<file path="config.mk">
export PLATFORM = asap7
export DESIGN_NAME = booth_encod
export DESIGN_NICKNAME = d
export VERILOG_FILES = /design/src/rtl/booth_pkg.sv /design/src/rtl/booth_digit_sel.sv /design/src/rtl/booth_encod.sv
export SDC_FILE = /design/constraint.sdc
export NUM_CORES = 1
export LEC_CHECK = 0
export BUFFER_PORTS_ARGS = -buffer_cell BUFx4_ASAP7_75t_R
export CORE_ASPECT_RATIO = 0.6
export CORE_MARGIN = 1
export CORE_UTILIZATION = 50
export CORNER = BC
export DETAILED_ROUTE_END_ITERATION = 8
export PLACE_DENSITY = 0.77
export SYNTH_ARGS = -nofsm -noshare
export SYNTH_HDL_FRONTEND = slang
export SYNTH_SLANG_ARGS = --single-unit
</file>
<file path="constraint.sdc">
# times in ps, capacitances in fF
create_clock -name clk -period 400 [get_ports clk]
set_input_delay 80 -clock clk [delete_from_list [all_inputs] [get_ports clk]]
set_output_delay 80 -clock clk [all_outputs]
set_load 2 [all_outputs]
</file>
<file path="src/rtl/booth_pkg.sv">
// Shared types and constants for the radix-4 Booth digit sequencer.
// Digit opcodes, FSM states and the next-set-bit search.
package booth_pkg;

  localparam int A_W_DEF = 8;
  localparam int NDIG = A_W_DEF / 2;
  localparam int IW = 2;

  localparam logic [2:0] OPR_ZERO = 3'b000;
  localparam logic [2:0] OPR_POS1 = 3'b001;
  localparam logic [2:0] OPR_POS2 = 3'b011;
  localparam logic [2:0] OPR_NEG2 = 3'b100;
  localparam logic [2:0] OPR_NEG1 = 3'b101;

  typedef enum logic {
    IDLE,
    EMIT
  } state_t;

  typedef struct packed {
    logic          found;
    logic [IW-1:0] idx;
  } hit_t;

  // Lowest set bit of m at or above position from.
  function automatic hit_t next_set(
    input logic [NDIG-1:0] m,
    input int              from
  );
    hit_t h;
    h = '0;
    for (int j = NDIG - 1; j >= 0; j--) begin
      if (j >= from && m[j]) begin
        h.found = 1'b1;
        h.idx   = IW'(j);
      end
    end
    return h;
  endfunction

  function automatic logic is_zero(input logic [2:0] t);
    return (t == OPR_ZERO) || (t == ~OPR_ZERO);
  endfunction

endpackage

</file>
<file path="src/rtl/booth_digit_sel.sv">
// Extracts one Booth triplet {a[2i+1], a[2i], a[2i-1]} (a[-1] = 0)
// and flags whether it selects a nonzero partial product.
module booth_digit_sel
  import booth_pkg::*;
#(
  parameter int A_W = 8
) (
  input  logic [A_W-1:0] a,
  input  logic [IW-1:0]  idx,
  output logic [2:0]     trip,
  output logic           nz
);

  logic [A_W:0] ext;

  assign ext  = {a, 1'b0};
  assign trip = ext[{idx, 1'b0} +: 3];
  assign nz   = !is_zero(trip);

endmodule

</file>
<file path="src/rtl/booth_encod.sv">
// Radix-4 Booth digit sequencer: scans a latched multiplier two bits
// per step and streams {opr, extend_one, b_out} over valid/ready.
module booth_encod
  import booth_pkg::*;
#(
  parameter int A_W       = 8,
  parameter int SKIP_ZERO = 0
) (
  input  logic           clk,
  input  logic           rst,
  input  logic           in_valid,
  output logic           in_ready,
  input  logic [A_W-1:0] a,
  input  logic [A_W-1:0] b,
  output logic           out_valid,
  input  logic           out_ready,
  output logic [2:0]     opr,
  output logic [1:0]     extend_one,
  output logic [A_W-1:0] b_out,
  output logic           out_last,
  output logic           busy
);

  state_t          state;
  logic [A_W-1:0]  a_q;
  logic [A_W-1:0]  src;
  logic [2:0]      trip [NDIG];
  logic [NDIG-1:0] nz;
  logic [NDIG-1:0] emask;
  hit_t            first;
  hit_t            after_first;
  hit_t            nxt;
  hit_t            after_nxt;
  logic [IW-1:0]   fidx;

  // In IDLE the live operand feeds the selectors so the first digit
  // can be registered on the accept edge.
  assign src = (state == IDLE) ? a : a_q;

  for (genvar g = 0; g < NDIG; g++) begin : g_sel
    booth_digit_sel #(
      .A_W (A_W)
    ) u_sel (
      .a    (src),
      .idx  (IW'(g)),
      .trip (trip[g]),
      .nz   (nz[g])
    );
  end

  assign emask    = (SKIP_ZERO != 0) ? nz : '1;
  assign in_ready = (state == IDLE) && !rst;

  always_comb begin
    first       = next_set(emask, 0);
    fidx        = first.found ? first.idx : '0;
    after_first = next_set(emask, int'(fidx) + 1);
    nxt         = next_set(emask, int'(extend_one) + 1);
    after_nxt   = next_set(emask, int'(nxt.idx) + 1);
  end

  always_ff @(posedge clk) begin
    if (rst) begin
      state      <= IDLE;
      a_q        <= '0;
      out_valid  <= 1'b0;
      out_last   <= 1'b0;
      opr        <= OPR_ZERO;
      extend_one <= '0;
      b_out      <= '0;
      busy       <= 1'b0;
    end else begin
      unique case (state)
        IDLE: begin
          if (in_valid) begin
            state      <= EMIT;
            a_q        <= a;
            b_out      <= b;
            busy       <= 1'b1;
            out_valid  <= 1'b1;
            opr        <= trip[fidx];
            extend_one <= fidx;
            out_last   <= !after_first.found;
          end
        end
        EMIT: begin
          if (out_ready) begin
            if (out_last) begin
              state     <= IDLE;
              out_valid <= 1'b0;
              busy      <= 1'b0;
            end else begin
              opr        <= trip[nxt.idx];
              extend_one <= nxt.idx;
              out_last   <= !after_nxt.found;
            end
          end
        end
        default: state <= IDLE;
      endcase
    end
  end

endmodule

</file>
==> flow_summary.yaml, run 1 <==
worst_setup_path:
  end_kind: "output port"
  setup.worst_path.start_class: "input pin"
  cp.required_ps: 320
  worst-setup-path-type: "input pin to output port"
  cp_cell_sequence: "BUFx4, INVx1, AND2x2, BUFx4"
  crit_path_top_delay_cell: "INVx1"
  cp_common_cell: "BUFx4"
  r2r-end: "opr[2]"
  rrSetupSlack_ps: 202
  worstReg2RegStart: "state"
  reg2regPathDepth: 5
  crit_fanout: 23
  cp_num_buf_inv: 3
  critPathArrivalTime_ps: 196
  cpLargestDelayFamily: "buffers and inverters"
  max_stage_delay_ps: 47
  cp-startpoint: "rst"
clock_tree:
  cts.clk_slew.worst_paths_ps: 29
  clockBufferDepth: 2
  postCtsSetupBuffers: 0
  cts_resized: 0
  cts_tree: "built"
  cts_root_buffer: "BUFx2"
  ctsHtreeMaxLevel: 1
  insertion_delay_ps: 36
  cts_hold_buf: 0
  numCtsBuffers: 3
  cts.sinks: 24
logic_synthesis:
  ys_top_cells_by_area: "DFFHQNx1, OA211x2, NAND2x1"
  yosys.area.top_type: "DFFHQNx1"
  yosysMostFrequentCell: "DFFHQNx1"
  synthFlopType: "DFFHQNx1"
  yosysWarnings: 1
  ys_types: 23
  synth.top_cell.area_share_pct: 40.5
  yosysSeqAreaShare_pct: 40.5
  ys_ff_latch: 24
  syn_inst: 136
  synth_area_um2: 17.3
  synthArstFlopShare_pct: 0
  synth_common_cells: "DFFHQNx1, NAND2x1, OA211x2"
  syn_avg_cell_area_um2: 0.127
  synth_nets: 156
power:
  swShare_pct: 28.5
  power_density_nw_per_um2: 9210
  power_frac_comb_pct: 27.3
  p_clk_share_pct: 18.6
  vdd_drop_max_mv: 1.84
  internal_power_mw: 0.140
  p_sw_mw: 0.0555
  seqPwrFrac_pct: 54.1
  p_leak_nw: 13.1
global_routing:
  grt-ovfl-total: 0
  grt_pass1_wl_um: 544
  grt_max_degree: 34
  track_usage_pct: 6.82
  grt_pass1_vias: 1230
min_path:
  min_to: "opr[0]"
  hold_path_class: "flip-flop to flip-flop"
  min_from: "opr[0]"
  whs_path_depth: 2
layout:
  nets: 187
  ff_latch_area_um2: 7.00
  antenna-diode-count: 0
  stdcell_count: 197
  nFillCells: 174
  synthToLayoutAreaGrowth_pct: 22.6
  drive_above_1_share_pct: 47.3
  multi_input_area_um2: 8.41
detailed_routing:
  drtIter0Drc: 45
  viasPerCell: 6.43
  postRouteWirelength_um: 329
  antenna_left: 0
  drc: 0
  vias: 1267
  wl_per_cell_um: 1.67
  first_pass_iters: 4
placement:
  gp_congestion: 0.496
  portBuffers: 36
  place_hpwl_um: 252
  dp_cells: 194
die:
  start_util_pct: 52.9
  ios: 37
  die_area_um2: 62.9
  num_rows: 16
  die_w_um: 9.59
  core_um2: 32.7
  die_h_um: 6.56
timing:
  slew_violations: 0
  setup_violations: 0
  worst_pin_slew_ps: 117
  final_hold_viol_count: 0
  tns_ps: 0
  rsz0062_at_grt: "no"
  maxSlewHeadroom_pct: 63.4
  period_needed_ps: 276
  worst_clock_skew_ps: 3.43
  fmax_mhz: 3620
  fin_crit_sh_pct: 69.0
job:
  cap_violations: 0
run_status:
  status: "finished, final reports clean"
metrics by stage:
| stage | hold WS, ps | util, % | cell area [µm²] | power [mW] | setup WS, ps |
|---|---|---|---|---|---|
| after global placement | 43.6 | 64.2 | 21.0 | 0.162 | 127 |
| after CTS | 45.3 | 64.9 | 21.2 | 0.196 | 126 |
| after global routing | 47.3 | 64.9 | 21.2 | 0.200 | 121 |
| after floorplan | 41.7 | - | 17.3 | 0.145 | 186 |
| after detailed placement | 44.2 | 64.2 | 21.0 | 0.162 | 126 |
| final | 45.3 | 64.9 | 21.2 | 0.195 | 124 |
layout make-up:
| type | count | share of cell area, % |
|---|---|---|
| Timing Repair Buffer | 36 | 17.3 |
| Multi-Input combinational cell | 82 | 39.7 |
| Inverter | 20 | 4.54 |
| Tap cell | 32 | 4.40 |
| Sequential cell | 24 | 33.0 |
| Clock buffer | 3 | 1.03 |
metal layers:
| metal | vias up | wire [µm] | global-route usage [%] |
|---|---|---|---|
| M4 | 26 | 30 | 2.99 |
| M7 | - | 0 | 0 |
| M3 | 82 | 137 | 11.6 |
| M1 | 514 | - | - |
| M5 | 0 | 20 | 2.63 |
| M6 | 0 | 0 | 0 |
| M2 | 645 | 140 | 16.5 |
tightest hold or removal path: cells and delay by family (launching register included):
kind / cells / cell delay, ps
DFF: 1 / 41
and+or+nand+nor: 1 / 13
AOI/OAI and AO/OA: 1 / 5
logic make-up (layout without fill, tap and decap cells):
kind of cell | count (synthesis) | count (layout) | share of synthesized area [%]
buffers and inverters | 30 | 59 | 10.9
DFF | 24 | 24 | 40.5
AOI/OAI and AO/OA | 42 | 42 | 27.7
and+or+nand+nor | 40 | 40 | 21.0
flip-flops by register name, summed over array words and instances, names as in the netlist:
| name | flops |
|---|---|
| state | 1 |
| a_q | 8 |
| b_out | 8 |
| extend_one | 2 |
| busy | 1 |
| opr | 3 |
| out_last | 1 |
worst max path at each step:
| stage | to | slack [ps] | cells after the start |
|---|---|---|---|
| 4_1_cts | in_ready | 126 | 4 |
| 2_1_floorplan | in_ready | 186 | 3 |
| 3_5_place_dp | in_ready | 126 | 4 |
| 5_1_grt | in_ready | 121 | 4 |
| 6_report | in_ready | 124 | 4 |
| 3_3_place_gp | in_ready | 127 | 4 |
layout by cell type, fill, tap and decap left out, drive strengths merged:
cell and count:
AO21 3, AO32 1, AND2 3, NOR2 4, OA21 8, OA211 20
BUF 39, AND3 3, OA33 2, OAI22 1, DFFHQN 24, OAI21 4
INV 20, OR2 1, NAND2 25, AOI21 3, OR3 4
power by group through the flow:
stage | Combinational, mW | Clock [mW] | Sequential, mW
final | 0.0532 | 0.0364 | 0.106
after global routing | 0.0557 | 0.0386 | 0.106
after CTS | 0.0535 | 0.0368 | 0.106
after detailed placement | 0.0533 | 0 | 0.109
after global placement | 0.0528 | 0 | 0.109
after floorplan | 0.0388 | 0 | 0.107
Power figures use the tool's default switching activity.
==> run 2, diff against run 1 <==
Settings changed: CORE_UTILIZATION 50 to 47, PLACE_DENSITY 0.77 to 0.76.
Clock period 400 ps to 250 ps, I/O delays scaled along.
==> flow_summary.yaml, run 2 (same netlist as run 1, synthesis figures left out) <==
clock_tree:
  cts.sinks: 24
  clockBufferDepth: 2
  ctsHtreeMaxLevel: 1
  cts_root_buffer: "BUFx2"
  postCtsSetupBuffers: 0
  cts_hold_buf: 0
  cts_tree: "built"
  numCtsBuffers: 3
  insertion_delay_ps: 37
  cts.clk_slew.worst_paths_ps: 31
  cts_resized: 0
worst_setup_path:
  cp_cell_sequence: "AND2x2, BUFx4"
  rrSetupSlack_ps: 53
  max_stage_delay_ps: 68
  critPathArrivalTime_ps: 153
  cpLargestDelayFamily: "flip-flops"
  end_kind: "output port"
  cp.required_ps: 200
  worstReg2RegStart: "state"
  setup.worst_path.start_class: "flip-flop"
  crit_fanout: 11
  worst-setup-path-type: "flip-flop to output port"
  crit_path_top_delay_cell: "DFFHQNx1"
  r2r-end: "opr[2]"
  reg2regPathDepth: 5
  cp_num_buf_inv: 1
layout:
  final_cell_mix: "BUFx4, DFFHQNx1, NAND2x1, OA211x2, INVx1"
  final_common_cell: "BUFx4"
  postLayoutCoreUtil_pct: 60.1
  antenna-diode-count: 0
  nFillCells: 202
  synthToLayoutAreaGrowth_pct: 24.1
  biggestRegsByFlops: "a_q: 8 flops, b_out: 8 flops, opr: 3 flops"
  nets: 188
  drive_above_1_share_pct: 47.9
detailed_routing:
  antenna_left: 0
  wl_per_cell_um: 1.57
  first_pass_iters: 2
  postRouteWirelength_um: 316
  vias: 1297
  drc: 0
  drtIter0Drc: 65
  viasPerCell: 6.45
power:
  p_sw_mw: 0.0926
  power_density_nw_per_um2: 15200
  vdd_drop_max_mv: 3.84
  swShare_pct: 28.4
  power_mw: 0.326
  seqPwrFrac_pct: 51.9
  p_leak_nw: 13.3
  p_clk_share_pct: 21.9
  internal_power_mw: 0.233
  power_frac_comb_pct: 26.2
die:
  die_h_um: 6.70
  start_util_pct: 48.4
  num_rows: 17
  ios: 37
  die_w_um: 9.83
  core_um2: 35.7
  die_area_um2: 65.8
timing:
  rsz0062_at_grt: "no"
  slew_violations: 0
  period_needed_ps: 203
  setup_violations: 0
  fin_crit_sh_pct: 81.3
  worst_clock_skew_ps: 3.59
  fmax_mhz: 4920
  worst_pin_slew_ps: 116
  tns_ps: 0
  final_hold_viol_count: 0
  maxSlewHeadroom_pct: 63.8
placement:
  portBuffers: 36
  place_hpwl_um: 242
  gp_congestion: 0.504
job:
  cap_violations: 0
min_path:
  hold_path_class: "input pin to flip-flop"
  min_to: "state"
  whs_path_depth: 2
  min_from: "rst"
global_routing:
  track_usage_pct: 6.19
  grt-ovfl-total: 0
  grt_pass1_wl_um: 526
  grt_max_degree: 34
  grt_pass1_vias: 1242
run_status:
  status: "finished, final reports clean"
-- run 2: cell count changes in the layout (fill, tap and decap cells not counted) --
| cell | change |
|---|---|
| BUFx3 | +1 |
| BUFx4f | +1 |
-- run 2: through the flow --
step                cell area (µm²)  hold WS [ps]  instances  worst slack (ps)
global placement               21.1          43.5        197              61.8
finish                         21.5          23.8        201              46.8
global route                   21.5          23.0        201              42.1
CTS                            21.5          23.5        201              46.7
detailed placement             21.1          43.7        197              57.0
floorplan                      17.3          41.7        136              95.9
-- run 2: worst max path at each step --
stage	end	slack, ps	startpoint	cells after the start
global placement	opr[2]	62	state	5
finish	in_ready	47	state	2
detailed placement	opr[2]	57	state	5
CTS	in_ready	47	state	2
floorplan	in_ready	96	rst	3
global route	in_ready	42	state	2
-- run 2: metal layers --
metal | part of all wire, % | wire length, µm | GRT usage (%)
M2 | 41 | 130 | 14.2
M3 | 42 | 132 | 11.0
M4 | 10 | 32 | 2.63
M5 | 6.3 | 20 | 2.63
M6 | 0 | 0 | 0
M7 | 0 | 0 | 0
-- run 2: layout make-up --
type	count	area, µm²	share of cell area, %
clock buffers	4	0.335	1.56
inverters	20	0.962	4.48
multi-input cells	82	8.41	39.2
flip-flops and latches	24	7.00	32.6
well taps	34	0.991	4.62
repair buffers	37	3.76	17.5
-- run 2: power by group through the flow --
stage                     logic, mW  registers, mW  clock network [mW]
final                        0.0855          0.169              0.0714
after global routing         0.0889          0.170              0.0755
after CTS                    0.0858          0.169              0.0724
after detailed placement     0.0854          0.174                   0
after global placement       0.0842          0.174                   0
after floorplan              0.0620          0.171                   0
==> run 3, diff against run 2 <==
Settings changed: ABC_AREA set to 1.
Clock period 250 ps to 182 ps, I/O delays scaled along.
==> flow_summary.yaml, run 3 <==
detailed_routing:
  vias: 1226
  wl_per_cell_um: 1.48
  postRouteWirelength_um: 308
  first_pass_iters: 2
  m2Wirelength_um: 122
  viasPerCell: 5.89
  drc: 0
  antenna_left: 0
  wl_m4_um: 29
  route.m3.wl_um: 137
  drtIter0Drc: 13
worst_setup_path:
  cp_cell_sequence: "BUFx6f, INVx2, NOR2x1, BUFx4"
  crit_fanout: 9
  setup.worst_path.start_class: "flip-flop"
  cp.required_ps: 146
  end_kind: "output port"
  critPathArrivalTime_ps: 140
  worst-setup-path-type: "flip-flop to output port"
  crit_path_top_delay_cell: "DFFHQNx1"
  max_stage_delay_ps: 46
timing:
  worst_pin_slew_ps: 52.4
  worst_hold_slack_ps: 12.7
  rsz0062_at_grt: "no"
  fmax_mhz: 5680
  slew_violations: 0
  worst_clock_skew_ps: 3.36
  final_hold_viol_count: 0
  tns_ps: 0
  setup_violations: 0
  period_needed_ps: 176
  fin_crit_sh_pct: 96.7
  maxSlewHeadroom_pct: 83.6
die:
  die_h_um: 6.75
  die_area_um2: 66.8
  start_util_pct: 49.1
  core_um2: 35.9
  die_w_um: 9.91
  ios: 37
  num_rows: 17
clock_tree:
  numCtsBuffers: 3
  cts_tree: "built"
  insertion_delay_ps: 36
  cts.clk_slew.worst_paths_ps: 30
  cts.sinks: 24
  cts_root_buffer: "BUFx2"
  ctsHtreeMaxLevel: 1
  clockBufferDepth: 2
placement:
  portBuffers: 36
  dp_cells: 203
  gp_congestion: 0.515
  place_hpwl_um: 251
min_path:
  hold_path_class: "input pin to flip-flop"
run_status:
  status: "finished, final reports clean"
logic_synthesis:
  syn_inst: 140
  synth_common_cells: "OA21x2, DFFHQNx1, INVx1"
  ys_types: 20
  synth_area_um2: 17.6
  synth.top_cell.area_share_pct: 39.7
  yosysMostFrequentCell: "OA21x2"
  ys_ff_latch: 24
  synth_nets: 160
  yosys.area.top_type: "DFFHQNx1"
  yosysWarnings: 1
  ys_top_cells_by_area: "DFFHQNx1, OA21x2, OAI21x1"
  synthArstFlopShare_pct: 0
  synthFlopType: "DFFHQNx1"
  syn_avg_cell_area_um2: 0.126
  yosysSeqAreaShare_pct: 39.7
layout:
  stdcell_count: 208
  final_common_cell: "BUFx4"
  nets: 195
  synthToLayoutAreaGrowth_pct: 24.7
  drive_above_1_share_pct: 50.0
  biggestRegsByFlops: "a_q: 8 flops, b_out: 8 flops, opr: 3 flops"
  postLayoutCoreUtil_pct: 61.2
  antenna-diode-count: 0
  final_cell_mix: "BUFx4, OA21x2, DFFHQNx1, INVx1, NAND2x1"
global_routing:
  track_usage_pct: 6.32
  grt-ovfl-total: 0
  grt_pass1_wl_um: 532
  grt_max_degree: 20
  grt_pass1_vias: 1262
power:
  vdd_drop_max_mv: 5.47
  p_leak_nw: 13.5
  power_density_nw_per_um2: 19700
job:
  cap_violations: 0
[run 3: cell count changes after synthesis, sizes merged, moves of 2 or more]
cell   change
OA21      +21
OAI21      +6
AOI21      +3
OA33       -2
AND2       +2
OR3        -4
INV        +4
OA211     -17
NOR2       +6
NAND2     -12
[run 3: final cells by class]
cell class                      count  area [µm²]
Multi-Input combinational cell     83        8.46
Timing Repair Buffer               39        4.05
Sequential cell                    24        7.00
Clock buffer                        4       0.335
Inverter                           24        1.17
Tap cell                           34       0.991
Fill cell                         183        13.9
[run 3: worst paths after layout]
check        cells after the start       end  slack, ps   start
min                              2    opr[1]         13     rst
max reg2reg                      5  b_out[3]         26   state
min reg2reg                      1    a_q[0]         46  a_q[0]
max                              4  in_ready          6   state
[run 3: power by group]
part	switching [mW]	total, mW	internal, mW
Clock	0.0605	0.0963	0.0358
Sequential	0.00781	0.223	0.215
Combinational	0.0526	0.114	0.0615
Total	0.121	0.433	0.312
[run 3: kinds of logic after synthesis]
family / after synthesis / share of synthesized area, %
AOI/OAI and AO/OA: 52 / 32.2
buffers and inverters: 33 / 12.4
DFF: 24 / 39.7
and+or+nand+nor: 31 / 15.7
[run 3: worst max-delay path: cells and delay by family, from the launching register on]
kind	cells	cell delay, ps
buffers and inverters	3	49
DFF	1	46
and+or+nand+nor	1	7
[run 3: per-stage QoR]
step           power [mW]  area (µm²)  setup WS (ps)
2_1_floorplan       0.310        17.6           43.6
4_1_cts             0.436        22.0          0.425
3_3_place_gp        0.342        21.5           29.0
6_report            0.433        22.0           6.08
5_1_grt             0.447        22.0          0.635
3_5_place_dp        0.343        21.5           28.9
[run 3: metal layers]
layer,part of all wire (%),GRT usage [%]
M3,44,11.8
M2,40,13.5
M6,0,0
M4,9.4,3.15
M5,5.8,2.75
M7,0,0
[run 3: repair_timing]
action | in CTS | in global routing
hold buffers | 0 | 0
resized for setup | 1 | 1
setup buffers | 1 | 0
setup endpoints to repair | 1 | 1
